File: config.mk
export PLATFORM = ihp-sg13g2
export DESIGN_NAME = instr_loader
export DESIGN_NICKNAME = d
export VERILOG_FILES = /design/src/rtl/instr_loader_pkg.sv /design/src/rtl/instr_loader_word_packer.sv /design/src/rtl/instr_loader.sv
export SDC_FILE = /design/constraint.sdc
export NUM_CORES = 1
export LEC_CHECK = 0
export BUFFER_PORTS_ARGS = -buffer_cell sg13g2_buf_1
export CORE_MARGIN = 20
export CORE_UTILIZATION = 45
export DETAILED_ROUTE_END_ITERATION = 10
export HOLD_SLACK_MARGIN = 0.02
export PLACE_DENSITY = 0.67
export SETUP_SLACK_MARGIN = 0.02
export SYNTH_ARGS = -nofsm -noshare
export SYNTH_HDL_FRONTEND = slang
export SYNTH_HIERARCHICAL = 1
export SYNTH_SLANG_ARGS = --single-unit
File: constraint.sdc
create_clock -name i_clk -period 2.2 [get_ports i_clk]
set_input_delay 0.55 -clock i_clk [delete_from_list [all_inputs] [get_ports i_clk]]
set_output_delay 0.55 -clock i_clk [all_outputs]
set_load 0.01 [all_outputs]
File: src/rtl/instr_loader_pkg.sv
// instr_loader_pkg: shared constants, FSM state type and state decode helpers
// for the program loader. Optional macro: INSTR_LOADER_CHECKSUM_EN adds the
// CHECK/ERR states used by the trailing XOR checksum byte.
package instr_loader_pkg;

  // Defaults shared with the instruction memory and the 8-bit PC.
  localparam int DEF_ADDR_W     = 8;
  localparam int DEF_DATA_W     = 32;
  localparam int BYTES_PER_WORD = 4;
  localparam int BYTE_W         = 8;

  typedef enum logic [2:0] {
    S_IDLE  = 3'd0,
    S_LEN   = 3'd1,
    S_DATA  = 3'd2,
    S_WRITE = 3'd3,
    S_DONE  = 3'd4
`ifdef INSTR_LOADER_CHECKSUM_EN
    ,
    S_CHECK = 3'd5,
    S_ERR   = 3'd6
`endif
  } loader_state_t;

  // States in which a stream byte is consumed.
  function automatic logic accepts_byte(input loader_state_t s);
    logic r;
    r = (s == S_LEN) || (s == S_DATA);
`ifdef INSTR_LOADER_CHECKSUM_EN
    r = r || (s == S_CHECK);
`endif
    return r;
  endfunction

  // States from which a start pulse begins a new load.
  function automatic logic start_allowed(input loader_state_t s);
    logic r;
    r = (s == S_IDLE) || (s == S_DONE);
`ifdef INSTR_LOADER_CHECKSUM_EN
    r = r || (s == S_ERR);
`endif
    return r;
  endfunction

endpackage

File: src/rtl/instr_loader_word_packer.sv
// word_packer: packs bytes MSB-first into an instruction word.
// Latency: o_word/o_word_full are combinational on the byte being pushed, so
// the complete word is available in the same cycle its 4th byte is accepted.
module word_packer
  import instr_loader_pkg::*;
#(
  parameter int DATA_W = DEF_DATA_W
) (
  input  logic              i_clk,
  input  logic              i_rst_n,
  input  logic              i_clear,
  input  logic              i_push,
  input  logic [7:0]        i_byte,
  output logic              o_word_full,
  output logic [DATA_W-1:0] o_word
);

  // Only the first three bytes of a word need storing; the fourth is the
  // byte on i_byte when the word completes.
  localparam int SHR_W = DATA_W - BYTE_W;

  logic [SHR_W-1:0] r_shreg;
  logic [1:0]       r_idx;

  // Shift accepted bytes in at the low end and track the byte index 0..3.
  always_ff @(posedge i_clk or negedge i_rst_n) begin
    if (!i_rst_n) begin
      r_shreg <= '0;
      r_idx   <= '0;
    end else if (i_clear) begin
      r_shreg <= '0;
      r_idx   <= '0;
    end else if (i_push) begin
      r_shreg <= {r_shreg[SHR_W-BYTE_W-1:0], i_byte};
      r_idx   <= r_idx + 2'd1;
    end
  end

  assign o_word_full = i_push && (r_idx == 2'(BYTES_PER_WORD - 1));
  assign o_word      = {r_shreg, i_byte};

endmodule

File: src/rtl/instr_loader.sv
// instr_loader: byte-stream program loader, write-side master of the
// instruction memory. 4th byte of a word accepted at edge k -> mem_we during
// cycle k+1; byte_ready drops in WRITE/IDLE/DONE/ERR, stream waits indefinitely.
// Optional macro INSTR_LOADER_CHECKSUM_EN: trailing XOR checksum byte, error.
module instr_loader
  import instr_loader_pkg::*;
#(
  parameter int ADDR_W = DEF_ADDR_W,
  parameter int DATA_W = DEF_DATA_W
) (
  input  logic              i_clk,
  input  logic              i_rst_n,
  input  logic              i_start,
  input  logic [7:0]        i_byte_in,
  input  logic              i_byte_valid,
  output logic              o_byte_ready,
  output logic              o_mem_we,
  output logic [ADDR_W-1:0] o_mem_addr,
  output logic [DATA_W-1:0] o_mem_wdata,
  output logic              o_cpu_hold,
  output logic              o_done,
  output logic              o_error,
  output logic [ADDR_W:0]   o_word_count
);

  localparam int CNT_W = ADDR_W + 1;
  // A length byte of 0 stands for a full memory of 2**ADDR_W words.
  localparam logic [CNT_W-1:0] MAX_WORDS = {1'b1, {ADDR_W{1'b0}}};

  loader_state_t     r_state;
  logic [CNT_W-1:0]  r_len;
  logic [CNT_W-1:0]  r_word_count;
  logic              r_mem_we;
  logic [ADDR_W-1:0] r_mem_addr;
  logic [DATA_W-1:0] r_mem_wdata;
  logic              r_cpu_hold;
  logic              r_done;

  logic              w_accept;
  logic              w_clear;
  logic              w_push;
  logic              w_word_full;
  logic [DATA_W-1:0] w_word;
  logic [CNT_W-1:0]  w_count_nxt;

  assign o_byte_ready = accepts_byte(r_state);
  assign w_accept     = i_byte_valid && o_byte_ready;
  assign w_clear      = i_start && start_allowed(r_state);
  assign w_push       = w_accept && (r_state == S_DATA);
  assign w_count_nxt  = r_word_count + CNT_W'(1);

  word_packer #(
    .DATA_W(DATA_W)
  ) u_word_packer (
    .i_clk       (i_clk),
    .i_rst_n     (i_rst_n),
    .i_clear     (w_clear),
    .i_push      (w_push),
    .i_byte      (i_byte_in),
    .o_word_full (w_word_full),
    .o_word      (w_word)
  );

`ifdef INSTR_LOADER_CHECKSUM_EN
  logic [7:0] r_csum;
  logic       r_error;

  // Running XOR over data bytes only; the length byte is not included.
  always_ff @(posedge i_clk or negedge i_rst_n) begin
    if (!i_rst_n) begin
      r_csum <= '0;
    end else if (w_clear) begin
      r_csum <= '0;
    end else if (w_push) begin
      r_csum <= r_csum ^ i_byte_in;
    end
  end

  assign o_error = r_error;
`else
  assign o_error = 1'b0;
`endif

  // Load sequencer; all status and memory-write outputs are registered here.
  always_ff @(posedge i_clk or negedge i_rst_n) begin
    if (!i_rst_n) begin
      r_state      <= S_IDLE;
      r_len        <= '0;
      r_word_count <= '0;
      r_mem_we     <= 1'b0;
      r_mem_addr   <= '0;
      r_mem_wdata  <= '0;
      r_cpu_hold   <= 1'b0;
      r_done       <= 1'b0;
`ifdef INSTR_LOADER_CHECKSUM_EN
      r_error      <= 1'b0;
`endif
    end else begin
      // The write strobe is a single-cycle pulse.
      r_mem_we <= 1'b0;
      case (r_state)
        S_IDLE, S_DONE: begin
          if (i_start) begin
            r_state      <= S_LEN;
            r_word_count <= '0;
            r_cpu_hold   <= 1'b1;
            r_done       <= 1'b0;
          end
        end
`ifdef INSTR_LOADER_CHECKSUM_EN
        S_ERR: begin
          if (i_start) begin
            r_state      <= S_LEN;
            r_word_count <= '0;
            r_cpu_hold   <= 1'b1;
            r_error      <= 1'b0;
          end
        end
`endif
        S_LEN: begin
          if (w_accept) begin
            r_len   <= (i_byte_in == 8'd0) ? MAX_WORDS : CNT_W'(i_byte_in);
            r_state <= S_DATA;
          end
        end
        S_DATA: begin
          if (w_word_full) begin
            r_mem_we    <= 1'b1;
            r_mem_addr  <= r_word_count[ADDR_W-1:0];
            r_mem_wdata <= w_word;
            r_state     <= S_WRITE;
          end
        end
        S_WRITE: begin
          r_word_count <= w_count_nxt;
          if (w_count_nxt == r_len) begin
`ifdef INSTR_LOADER_CHECKSUM_EN
            r_state    <= S_CHECK;
`else
            r_state    <= S_DONE;
            r_done     <= 1'b1;
            r_cpu_hold <= 1'b0;
`endif
          end else begin
            r_state <= S_DATA;
          end
        end
`ifdef INSTR_LOADER_CHECKSUM_EN
        S_CHECK: begin
          if (w_accept) begin
            if (i_byte_in == r_csum) begin
              r_state    <= S_DONE;
              r_done     <= 1'b1;
              r_cpu_hold <= 1'b0;
            end else begin
              // Hold stays asserted: the memory image is incomplete/untrusted.
              r_state <= S_ERR;
              r_error <= 1'b1;
            end
          end
        end
`endif
        default: r_state <= S_IDLE;
      endcase
    end
  end

  assign o_mem_we     = r_mem_we;
  assign o_mem_addr   = r_mem_addr;
  assign o_mem_wdata  = r_mem_wdata;
  assign o_cpu_hold   = r_cpu_hold;
  assign o_done       = r_done;
  assign o_word_count = r_word_count;

endmodule

-- Yosys cells after proc, flatten, opt, wreduce, memory -nomap -nowiden
Index checks and enable logic that the tools add are counted.
- flip-flop bits (word level): 90
- bits in latches: 0
- memory bits (writable): 0
- ROM bits: 0
- input port bits: 12
- output and inout port bits: 54
- logic and storage cells: 58
- memories: 0
- $add $sub $neg: 2
- $mul: 0
- divide/modulo/power cells: 0
- $lt $le $gt $ge: 0
- equal/unequal tests: 10
- shift operators: 0
- multiplexer cells: 20
- bitwise gates (word level): 0
- reductions and logical operators: 16
- operators with widths (cell ; number):
    $mux 24 ; 2
    $mux 9 ; 2
    $pmux 9 s2 ; 1
    $mux 3 ; 4
    $pmux 3 s4 ; 1
    $add 9x1->9 const B ; 1
    $eq 9x9->1 ; 1
    $logic_not 8->1 ; 1
    $eq 3x2->1 const B ; 2
    $mux 1 ; 6
    $ne 2x2->1 const B ; 3
    $reduce_and 2->1 ; 3
    $reduce_and 3->1 ; 2
    $logic_and 1x1->1 ; 4
    $mux 2 ; 2
    $pmux 1 s2 ; 2
    $reduce_bool 2->1 ; 2
    $eq 3x1->1 const B ; 1
    $eq 3x3->1 const B ; 1
    $logic_not 3->1 ; 1
    $add 2x1->2 const B ; 1
    $eq 2x2->1 const B ; 1
    $logic_or 1x1->1 ; 2
    $ne 2x1->1 const B ; 1
    $reduce_or 2->1 ; 1

-- Logic depth before layout (Yosys ltp)
Gate-level depths: netlist of the first run.
- depth in word-level cells: 7
- depth in mapped cells: 9
- mapped depth without buffers: 7

-- Cells and area by module
The synthesis of the first run kept the hierarchy.
- by module, submodules not included (module ; times used ; cells an instance ; area each (µm²) ; seq. area each (µm²)):
    instr_loader ; 1 ; 233 ; 5223.6 ; 3135.3
    word_packer ; 1 ; 122 ; 2424.0 ; 1273.7

-- Worst setup path after synthesis of the first run
Ideal clock, no wire load.
- kind: input -> register
- from: input i_byte_valid
- to: register r_mem_addr[7], in the netlist o_mem_addr[7]
- library setup time: 123 ps
- data arrival time: 1859 ps
- data required time: 2077 ps
- slack: 219 ps
- stages on the path: 9
- buffers on the path: 3
- cells stage by stage: inv_1 nor4_1 buf_16 buf_8 and3_1 nand2_1 nor3_1 buf_2 mux2_1
- cells in the longest elaborated chain, start to end: 4
- RTL lines (item ; line ; source):
    from (decl) ; instr_loader.sv:15 ; input logic i_byte_valid,
    $logic_and 1x1->1 ; instr_loader.sv:47 ; assign w_accept = i_byte_valid && o_byte_ready;
    $logic_and 1x1->1 ; instr_loader.sv:49 ; assign w_push = w_accept && (r_state == S_DATA);
    net w_push ; instr_loader.sv:41 ; logic w_push;
    $logic_and 1x1->1 ; instr_loader_word_packer.sv:39 ; assign o_word_full = i_push && (r_idx == 2'(BYTES_PER_WORD - 1));
    net w_word_full ; instr_loader.sv:42 ; logic w_word_full;
    $reduce_and 2->1 (no source line) ; -- ;
    to (signal assigned) ; instr_loader.sv:129 ; r_mem_addr <= r_word_count[ADDR_W-1:0];
    to (decl) ; instr_loader.sv:34 ; logic [ADDR_W-1:0] r_mem_addr;
The timed path passes the listed nets, and every way through them passes these cells.
A chain may end at the register's enable or synchronous reset.

-- Final worst setup path of the first run
- from: register r_state[1]
- to: register r_mem_wdata[18], in the netlist o_mem_wdata[18]
- cells in the longest elaborated chain, start to end: 6
- elaborated cells on any way between the ends: 7
- those cells by class: eq/ne: 2; reduce/logical: 5
- RTL lines (item ; line ; source):
    from (decl) ; instr_loader.sv:30 ; loader_state_t r_state;
    from (signal assigned) ; instr_loader.sv:87 ; r_state <= S_IDLE;
    from (signal assigned) ; instr_loader.sv:104 ; r_state <= S_LEN;
    from (signal assigned) ; instr_loader.sv:123 ; r_state <= S_DATA;
    $eq 3x1->1 or $eq 3x2->1 (tied branches) ; instr_loader_pkg.sv:28, instr_loader.sv:49 ;
    $logic_or 1x1->1 ; instr_loader_pkg.sv:28 ; r = (s == S_LEN) || (s == S_DATA);
    $logic_and 1x1->1 ; instr_loader.sv:47 ;
    $logic_and 1x1->1 (*) ; instr_loader.sv:49 ;
    net w_push ; instr_loader.sv:41 ;
    $logic_and 1x1->1 (*) ; instr_loader_word_packer.sv:39 ;
    net w_word_full ; instr_loader.sv:42 ;
    $reduce_and 2->1 (no source line) (*) ; -- ;
    to (signal assigned) ; instr_loader.sv:130 ; r_mem_wdata <= w_word;
    to (decl) ; instr_loader.sv:35 ; logic [DATA_W-1:0] r_mem_wdata;
The timed path passes the listed nets; every way through them passes the cells marked *.

==> results of run 1 <==
metal layers:
metal / up-vias / wire length [um] / GRT usage [%]
Metal5: - / 0 / 0
Metal4: 0 / 135 / 0
Metal3: 26 / 5620 / 9.71
Metal2: 1236 / 6680 / 15.0
Metal1: 1475 / - / -
final cells by class:
cell class / count / area, sq um
clock buffers: 17 / 392
clock inverters: 6 / 32.7
fillers: 923 / 7820
inverters: 6 / 32.7
multi-input cells: 229 / 2710
flip-flops and latches: 90 / 4410
tie cells: 1 / 7.26
repair buffers: 109 / 818
Yosys cell counts (all sizes together) (2+ instances only):
cell | n | area (sq um)
dfrbpq | 90 | 4410
mux2 | 51 | 925
nand2 | 41 | 298
a21oi | 29 | 394
buf | 29 | 488
nand2b | 27 | 245
o21ai | 17 | 154
nor2 | 13 | 94.3
nand3 | 7 | 63.5
inv | 6 | 32.7
xnor2 | 6 | 87.1
nor2b | 5 | 45.4
nor4 | 5 | 54.4
and3 | 4 | 50.8
xor2 | 4 | 58.1
and2 | 3 | 27.2
nand3b | 3 | 38.1
nor3 | 3 | 34.5
a21o | 2 | 25.4
and4 | 2 | 29.0
or4 | 2 | 29.0
power groups by stage:
stage               Combinational [W]  Sequential [W]  Clock, W
global placement              0.00137         0.00346         0
detailed placement            0.00140         0.00347         0
floorplan                     0.00103         0.00347         0
finish                        0.00137         0.00343  0.000967
global route                  0.00152         0.00350   0.00105
CTS                           0.00140         0.00345  0.000985
state kept, by name (all words and copies together), names as in the netlist:
register / flops
o_cpu_hold: 1
o_done: 1
o_mem_addr: 8
o_mem_wdata: 32
o_mem_we: 1
o_word_count: 9
r_len: 9
r_state: 3
u_word_packer/r_idx: 2
u_word_packer/r_shreg: 24
per-stage QoR:
stage	hold WS, ns	instances	worst slack, ns	total power (W)	utilization (%)
after floorplan	0.285	355	0.219	0.00449	-
after global placement	0.292	435	0.281	0.00483	49.2
after detailed placement	0.295	435	0.247	0.00486	49.2
after CTS	0.305	458	0.549	0.00584	51.8
after global routing	0.296	458	0.439	0.00607	51.8
final	0.301	458	0.563	0.00577	51.8
path summary, 6_finish.rpt:
check / startpoint / end / slack (ns) / depth (start not counted)
worst max register to register: r_state[1]$_DFFE_PN0P_ / o_mem_wdata[18]$_DFFE_PN0P_ / 0.56 / 8
worst max-delay path: r_state[1]$_DFFE_PN0P_ / o_mem_wdata[18]$_DFFE_PN0P_ / 0.56 / 8
min in group asynchronous: i_rst_n / o_mem_addr[5]$_DFFE_PN0P_ / 0.67 / 2
worst min-delay path: o_cpu_hold$_DFFE_PN0P_ / o_cpu_hold$_DFFE_PN0P_ / 0.30 / 2
worst min register to register: o_cpu_hold$_DFFE_PN0P_ / o_cpu_hold$_DFFE_PN0P_ / 0.30 / 2
max in group asynchronous: i_rst_n / o_mem_wdata[3]$_DFFE_PN0P_ / 1.12 / 4
worst min-delay path: stages (launching register included):
cell,delay (ns)
dfrbpq_1,0.18
nor2_1,0.06
nor2_1,0.03
cells by family after synthesis:
family / synth area share (%)
other: 0.0949
AO/OA/AOI/OAI: 7.83
flip-flops: 57.7
AND/OR/NAND/NOR: 13.6
buffers and inverters: 6.81
XOR/XNOR: 1.90
multiplexers: 12.1
==> results.cfg, run 1 <==
[run_status]
status = finished, violations left
violations = max-fanout violations

[power_and_ir_drop]
sequentialPowerShare_pct = 59.4
cellPowerDensity_nw_per_um2 = 687
switching_share_pct = 23.1
internal-power_w = 0.00444
p_sw_w = 0.00134
p_comb_share_pct = 23.8
p_leak_nw = 530
peakVddDrop_mv = 7.36
p_clk_share_pct = 16.7

[clock_network]
htree_levels = 4
cts_setup_buffers = 0
cts_resized = 0
clkSinkCount = 90
ctsHoldBuffers = 0
root_buffer = buf_4
clk_latency_ns = 0.34
tritoncts = built
clk_path_buf_depth = 2
numCtsBuffers = 17
path_clk_slew_ns = 0.03

[die]
die_w_um = 170
die_height_um = 170
start_util_pct = 47.1
core_sq_um = 16200
n_tap_cell = 0
core.rowCount = 33
ios = 66
die-area_sq_um = 29000

[synthesis]
syn_area_sq_um = 7650
synth_fp_nets = 367
yosys_warnings = 4
synth_seq_cells = 90
synth_cell_types = 33
syn_avg_cell_area_sq_um = 21.5
ys.flop_type = dfrbpq_1
synth_cells = 355
ys_seq_area_share_pct = 57.7

[placed_design]
port_buffers = 64
placed_area_sq_um = 7980
post-dp-hpwl_mm = 9.40
routabilityCongestion = 0.513

[route]
drc = 0
num_vias = 2737
ant_nets = 0
routed_via_density = 5.98
firstDrtPassIters = 4
routedWlPerCell_um = 27.1
drt-total-wl_mm = 12.4
drt_iter0_drc = 128

[setup_path]
cp_slowest_cell = dfrbpq_1
cpLargestDelayFamily = buffers and inverters
worst-path-buf-inv = 3
critPathCaptureType = register
required_ns = 2.42
crit_type = register to register
cp-start-kind = register
worstPathArrival_ns = 1.86
cp_max_fo = 8
path_cells = inv_1, nor4_1, and3_1, nand2_1, nor3_1, buf_2, buf_1, mux2_1
max_stage_delay_ns = 0.26

[finish]
final_nets = 466
stdcell_area_sq_um = 8400
layout_commonest_cell = buf_1
diodes = 0
layout_common_cells = 102 x buf_1, 90 x dfrbpq_1, 51 x mux2_1, 41 x nand2_1, 27 x nand2b_1
area_delta_synth_final_pct = 9.87
final_layout_size_suffix_gt1_share_pct = 10.7

[sta]
setup_tns_ns = 0
rsz0062_at_grt = false
period_needed_ns = 1.64
fin_crit_sh_pct = 74.4
fin_skew_ns = 0.0104
max-slew-margin-rel_pct = 84.6
final_hold_viol_count = 0
final-setup-viol-count = 0
drv_slew = 0
timing.fmax_ghz = 0.611
tightestPinTransition_ns = 0.387
drv_fanout = 1

[global_routing]
grt_pass1_wl_mm = 19.4
antenna_found_initial = 0
grt_max_degree = 17
grt_pass1_vias = 2935
grt.total_usage_pct = 6.02
grt_overflow_total = 0

[job]
max_cap_viol_count = 0

[min_path]
hold_path_class = register to register
Power figures use the tool's default switching activity.
==> inputs of run 2 (changes only) <==
--- a/config.mk
+++ b/config.mk
@@ -10,7 +10,7 @@
 export CORE_UTILIZATION = 45
 export DETAILED_ROUTE_END_ITERATION = 10
 export HOLD_SLACK_MARGIN = 0.02
-export PLACE_DENSITY = 0.67
+export PLACE_DENSITY = 0.7
 export SETUP_SLACK_MARGIN = 0.02
 export SYNTH_ARGS = -nofsm -noshare
 export SYNTH_HDL_FRONTEND = slang
==> constraint.sdc (replaced) <==
create_clock -name i_clk -period 1.4 [get_ports i_clk]
set_input_delay 0.35 -clock i_clk [delete_from_list [all_inputs] [get_ports i_clk]]
set_output_delay 0.35 -clock i_clk [all_outputs]
set_load 0.01 [all_outputs]
==> run 2 against run 1 <==
  * The run still ends with max-fanout violations unresolved
  * Final cell count increased by 3.3%
  * Clock-buffer cell count unchanged
  * First-iteration DRC count increased by 9.4%
  * Critical endpoint is now r_state[2]$_DFFE_PN0P_
  * Global-route usage increased by 0.34 points
  * Combinational power increased by 73%
  * Die area unchanged
  * Sequential power increased by 57%
  * Via count increased by 3.1%
==> results.cfg, run 2 (same netlist as run 1, synthesis figures left out) <==
[job]
max_cap_viol_count = 0

[sta]
rsz0062_at_grt = false
tightestPinTransition_ns = 0.244
timing.fmax_ghz = 0.773
drv_fanout = 1
period_needed_ns = 1.29
max-slew-margin-rel_pct = 90.3
final_hold_viol_count = 0
holdWs_ns = 0.246
fin_crit_sh_pct = 92.4
fin_skew_ns = 0.00572
drv_slew = 0
setup_tns_ns = 0
final-setup-viol-count = 0

[run_status]
violations = max-fanout violations
status = finished, violations left

[route]
drt-total-wl_mm = 13.0
dr_wl_metal4_um = 126
routed-wl-metal3_mm = 5.87
wl_metal2_mm = 7.05
firstDrtPassIters = 4
ant_nets = 0
drt_iter0_drc = 140
drc = 0
routed_via_density = 5.97
num_vias = 2823
routedWlPerCell_um = 27.6

[clock_network]
clk_latency_ns = 0.33
clkSinkCount = 90
root_buffer = buf_4
path_clk_slew_ns = 0.04
tritoncts = built
htree_levels = 4
numCtsBuffers = 17
clk_path_buf_depth = 2

[global_routing]
grt_max_degree = 17
grt_overflow_total = 0
grt_pass1_wl_mm = 20.6
grt_pass1_vias = 3100
grt.total_usage_pct = 6.36
antenna_found_initial = 0

[power_and_ir_drop]
switching_share_pct = 23.5
p_leak_nw = 525
peakVddDrop_mv = 7.45
p_comb_share_pct = 25.6
p_sw_w = 0.00218
p_clk_share_pct = 16.3
cellPowerDensity_nw_per_um2 = 1070
internal-power_w = 0.00707
sequentialPowerShare_pct = 58.1

[finish]
diodes = 0
largest_register_ffs = 32
final_nets = 481
layout_common_cells = 103 x buf_1, 89 x dfrbpq_1, 51 x mux2_1, 40 x nand2_1, 27 x nand2b_1
filler_cell_count = 894
utilization_pct = 53.3
area_delta_synth_final_pct = 13.0
final_layout_size_suffix_gt1_share_pct = 14.6
stdcell_area_sq_um = 8640
layout_commonest_cell = buf_1
final_cell_count_no_fill = 473

[min_path]
holdPathStages = 3
hold_end = r_len[4]$_DFFE_PN0P_
worstHoldStart = i_byte_in[4]
hold_path_class = input pin to register

[setup_path]
worstReg2RegEnd = r_state[2]$_DFFE_PN0P_
crit_type = register to register
critPathCaptureType = register
worst_r2r_path_depth = 6
worstReg2RegStart = o_word_count[0]$_DFFE_PN0P_
cp_max_fo = 4
required_ns = 1.62
worstPathArrival_ns = 1.51
reg2reg_slack_ns = 0.11
cp-start-kind = register

[die]
die_w_um = 170
die-area_sq_um = 29000
start_util_pct = 47.1
core.rowCount = 33
die_height_um = 170
ios = 66
n_tap_cell = 0
core_sq_um = 16200

[placed_design]
post-dp-hpwl_mm = 9.95
port_buffers = 64
placed_area_sq_um = 8180
routabilityCongestion = 0.514
numPlacedInstances = 448
run 2: changes by cell type in the layout (fill, tap and decap cells not counted), sizes merged:
cell,previous run,this run
buf,126,141
run 2: what timing repair did:
action,4_1_cts,5_1_grt
hold buffers,0,0
setup buffers,0,2
resized for setup,0,9
endpoints found under the setup margin,0,29
run 2: critical path, cell delays in order (launching register included):
cell and delay (ns):
dfrbpq_2 0.20, and4_2 0.20, and3_1 0.18, mux2_1 0.18
a22oi_1 0.15, and3_1 0.18, or2_1 0.09
run 2: cell type report:
cell class | instances | area, sq um | share of cell area [%]
Inverter | 6 | 45.4 | 0.525
Sequential cell | 90 | 4410 | 51.0
Timing Repair Buffer | 124 | 1020 | 11.8
Clock buffer | 17 | 392 | 4.53
Clock inverter | 6 | 32.7 | 0.378
Multi-Input combinational cell | 229 | 2730 | 31.6
Tie cell | 1 | 7.26 | 0.0840
run 2: how the worst max path moves through the flow:
stage / from / end / slack, ns / cells past startpoint
after CTS: r_state[0]$_DFFE_PN0P_ / o_byte_ready / 0.03 / 4
after global routing: o_word_count[1]$_DFFE_PN0P_ / r_state[2]$_DFFE_PN0P_ / 0.02 / 7
after detailed placement: i_byte_valid / u_word_packer/r_shreg[1]$_DFFE_PN0P_ / -0.14 / 9
after floorplan: i_byte_valid / o_mem_addr[7]$_DFFE_PN0P_ / -0.16 / 9
after global placement: i_byte_valid / u_word_packer/r_shreg[11]$_DFFE_PN0P_ / -0.09 / 9
final: o_word_count[0]$_DFFE_PN0P_ / r_state[2]$_DFFE_PN0P_ / 0.11 / 6
run 2: power by group through the flow:
stage               Clock [W]  Sequential (W)  Combinational (W)
floorplan                   0         0.00545            0.00167
global placement            0         0.00540            0.00230
detailed placement          0         0.00541            0.00238
CTS                   0.00154         0.00539            0.00239
global route          0.00164         0.00547            0.00261
finish                0.00151         0.00537            0.00237
run 2: through the flow:
stage | total power [W] | setup WS, ns
2_1_floorplan | 0.00712 | -0.158
3_3_place_gp | 0.00770 | -0.0878
3_5_place_dp | 0.00780 | -0.137
4_1_cts | 0.00932 | 0.0309
5_1_grt | 0.00972 | 0.0203
6_report | 0.00925 | 0.106
run 2: per-layer routing:
layer	vias up	share of wire, %	track usage, %
Metal1	1508	-	-
Metal2	1290	54	15.7
Metal3	25	45	10.3
Metal4	0	0.97	0.0951
Metal5	-	0	0
==> inputs of run 3 (changes only) <==
==> constraint.sdc (replaced) <==
create_clock -name i_clk -period 1.4 [get_ports i_clk]
set_input_delay 0.35 -clock i_clk [delete_from_list [all_inputs] [get_ports i_clk]]
set_output_delay 0.35 -clock i_clk [all_outputs]
set_load 0.1 [all_outputs]
==> run 3 against run 2 <==
  * The run still ends with max-fanout violations unresolved
  * Largest power group unchanged
  * Sequential power hardly changed
  * Highest routed layer unchanged
  * Final cell count stayed put
  * Total power is 23% higher
  * Combinational power is 82% higher
  * Global-route usage is 0.072 points lower
==> results.cfg, run 3 (same netlist as run 1, synthesis figures left out) <==
[clock_network]
numCtsBuffers = 17
htree_levels = 4
ctsHoldBuffers = 0
cts_setup_buffers = 0
tritoncts = built
clkSinkCount = 90
root_buffer = buf_4
clk_latency_ns = 0.33
clk_path_buf_depth = 2
path_clk_slew_ns = 0.04

[power_and_ir_drop]
internal-power_w = 0.00720
p_clk_share_pct = 14.3
power_w = 0.0113
switching_share_pct = 36.5
peakVddDrop_mv = 11.1
p_leak_nw = 527
p_sw_w = 0.00414
cellPowerDensity_nw_per_um2 = 1300
sequentialPowerShare_pct = 47.6
p_comb_share_pct = 38.1

[route]
num_vias = 2853
wl_metal2_mm = 6.93
routed-wl-metal3_mm = 5.77
drc = 0
firstDrtPassIters = 4
routed_via_density = 6.03
drt-total-wl_mm = 12.9
ant_nets = 0
top_layer_used = Metal4
drt_iter0_drc = 92
routedWlPerCell_um = 27.3
dr_wl_metal4_um = 222

[die]
die_height_um = 170
die-area_sq_um = 29000
ios = 66
core.rowCount = 33
start_util_pct = 47.1
core_sq_um = 16200
die_w_um = 170
n_tap_cell = 0

[sta]
fin_skew_ns = 0.00499
drv_slew = 0
max-slew-margin-rel_pct = 82.8
fin_crit_sh_pct = 94.0
tightestPinTransition_ns = 0.431
fin_ws_ns = 0.0838
timing.fmax_ghz = 0.760
final_hold_viol_count = 0
period_needed_ns = 1.32
drv_fanout = 1
final-setup-viol-count = 0
rsz0062_at_grt = false

[setup_path]
path_cells = and4_2, and3_2, mux2_1, a22oi_1, and3_1, nand2b_1
worstReg2RegStart = o_word_count[3]$_DFFE_PN0P_
critPathCaptureType = register
reg2reg_slack_ns = 0.08
crit_type = register to register
max_stage_delay_ns = 0.22
worstReg2RegEnd = o_done$_DFFE_PN0P_
worst-path-buf-inv = 0
cp_slowest_cell = dfrbpq_2
cpLargestDelayFamily = simple AND/OR/NAND/NOR gates
worstPathArrival_ns = 1.53
required_ns = 1.62
cp-start-kind = register
worst_r2r_path_depth = 6
cp_max_fo = 5

[min_path]
holdPathStages = 3
worstHoldStart = i_start
hold_path_class = input pin to register
hold_end = r_state[2]$_DFFE_PN0P_

[placed_design]
dp_worst_setup_slack_ns = -0.0908
routabilityCongestion = 0.506
post-dp-hpwl_mm = 9.84
port_buffers = 64

[finish]
layout_common_cells = 89 x buf_1, 85 x dfrbpq_1, 51 x mux2_1, 40 x nand2_1, 27 x nand2b_1
final_nets = 472
final_layout_size_suffix_gt1_share_pct = 18.8
largest_register_ffs = 32
layout_commonest_cell = buf_1
area_delta_synth_final_pct = 13.9
diodes = 0

[global_routing]
antenna_found_initial = 0
grt_pass1_wl_mm = 20.5
grt_pass1_vias = 3020
grt_overflow_total = 0
grt_max_degree = 17
grt.total_usage_pct = 6.29

[run_status]
status = finished, violations left
violations = max-fanout violations

[job]
max_cap_viol_count = 0
[run 3: cell types whose count changed in the layout (fill, tap and decap cells not counted)]
cell	previous run	this run
nor2_2	0	1
and3_1	4	3
buf_1	103	89
buf_2	14	26
buf_8	21	23
and3_2	0	1
dfrbpq_1	89	85
nor2_1	13	12
dfrbpq_2	1	5
[run 3: worst max-delay path by stage]
stage,endpoint,from,cells past startpoint,slack [ns]
2_1_floorplan,o_mem_addr[7]$_DFFE_PN0P_,i_byte_valid,9,-0.16
3_3_place_gp,u_word_packer/r_shreg[17]$_DFFE_PN0P_,i_byte_valid,9,-0.07
3_5_place_dp,u_word_packer/r_shreg[19]$_DFFE_PN0P_,i_byte_valid,9,-0.09
4_1_cts,o_byte_ready,r_state[0]$_DFFE_PN0P_,4,0.03
5_1_grt,o_word_count[4],o_word_count[4]$_DFFE_PN0P_,2,0.02
6_report,o_done$_DFFE_PN0P_,o_word_count[3]$_DFFE_PN0P_,6,0.08
[run 3: stage by stage]
stage	setup TNS [ns]	area, sq um	util [%]	hold slack, ns	std cells
after CTS	0	8690	53.6	0.235	473
after global placement	-2.48	8180	50.4	0.292	441
after global routing	0	8710	53.7	0.246	473
after detailed placement	-2.81	8180	50.4	0.291	441
after floorplan	-5.79	7740	-	0.285	355
final	0	8710	53.7	0.247	473
[run 3: worst register-to-register path, stage by stage (launching register included)]
cell	delay, ns
dfrbpq_2	0.22
and4_2	0.22
and3_2	0.17
mux2_1	0.17
a22oi_1	0.16
and3_1	0.19
nand2b_1	0.08
[run 3: cell type report]
type / instances / area (sq um)
inverters: 6 / 45.4
clock buffers: 26 / 457
repair buffers: 115 / 1010
fillers: 873 / 7520
flip-flops and latches: 90 / 4420
tie cells: 1 / 7.26
clock inverters: 6 / 32.7
multi-input cells: 229 / 2740
[run 3: power groups by stage]
stage,Combinational [W],Sequential (W),Clock [W]
detailed placement,0.00431,0.00544,0
finish,0.00432,0.00540,0.00162
CTS,0.00435,0.00541,0.00165
global route,0.00456,0.00550,0.00174
global placement,0.00424,0.00542,0
floorplan,0.00174,0.00734,0
[run 3: repair_timing]
| item | 4_1_cts | 5_1_grt |
|---|---|---|
| cloned | 0 | 0 |
| resized for setup | 5 | 9 |
| pin swaps | 0 | 4 |
| endpoints found under the setup margin | 2 | 6 |
[run 3: metal layers]
layer | GRT usage, % | vias up
Metal5 | 0 | -
Metal4 | 0.0793 | 0
Metal3 | 9.88 | 34
Metal2 | 15.9 | 1326
Metal1 | - | 1493
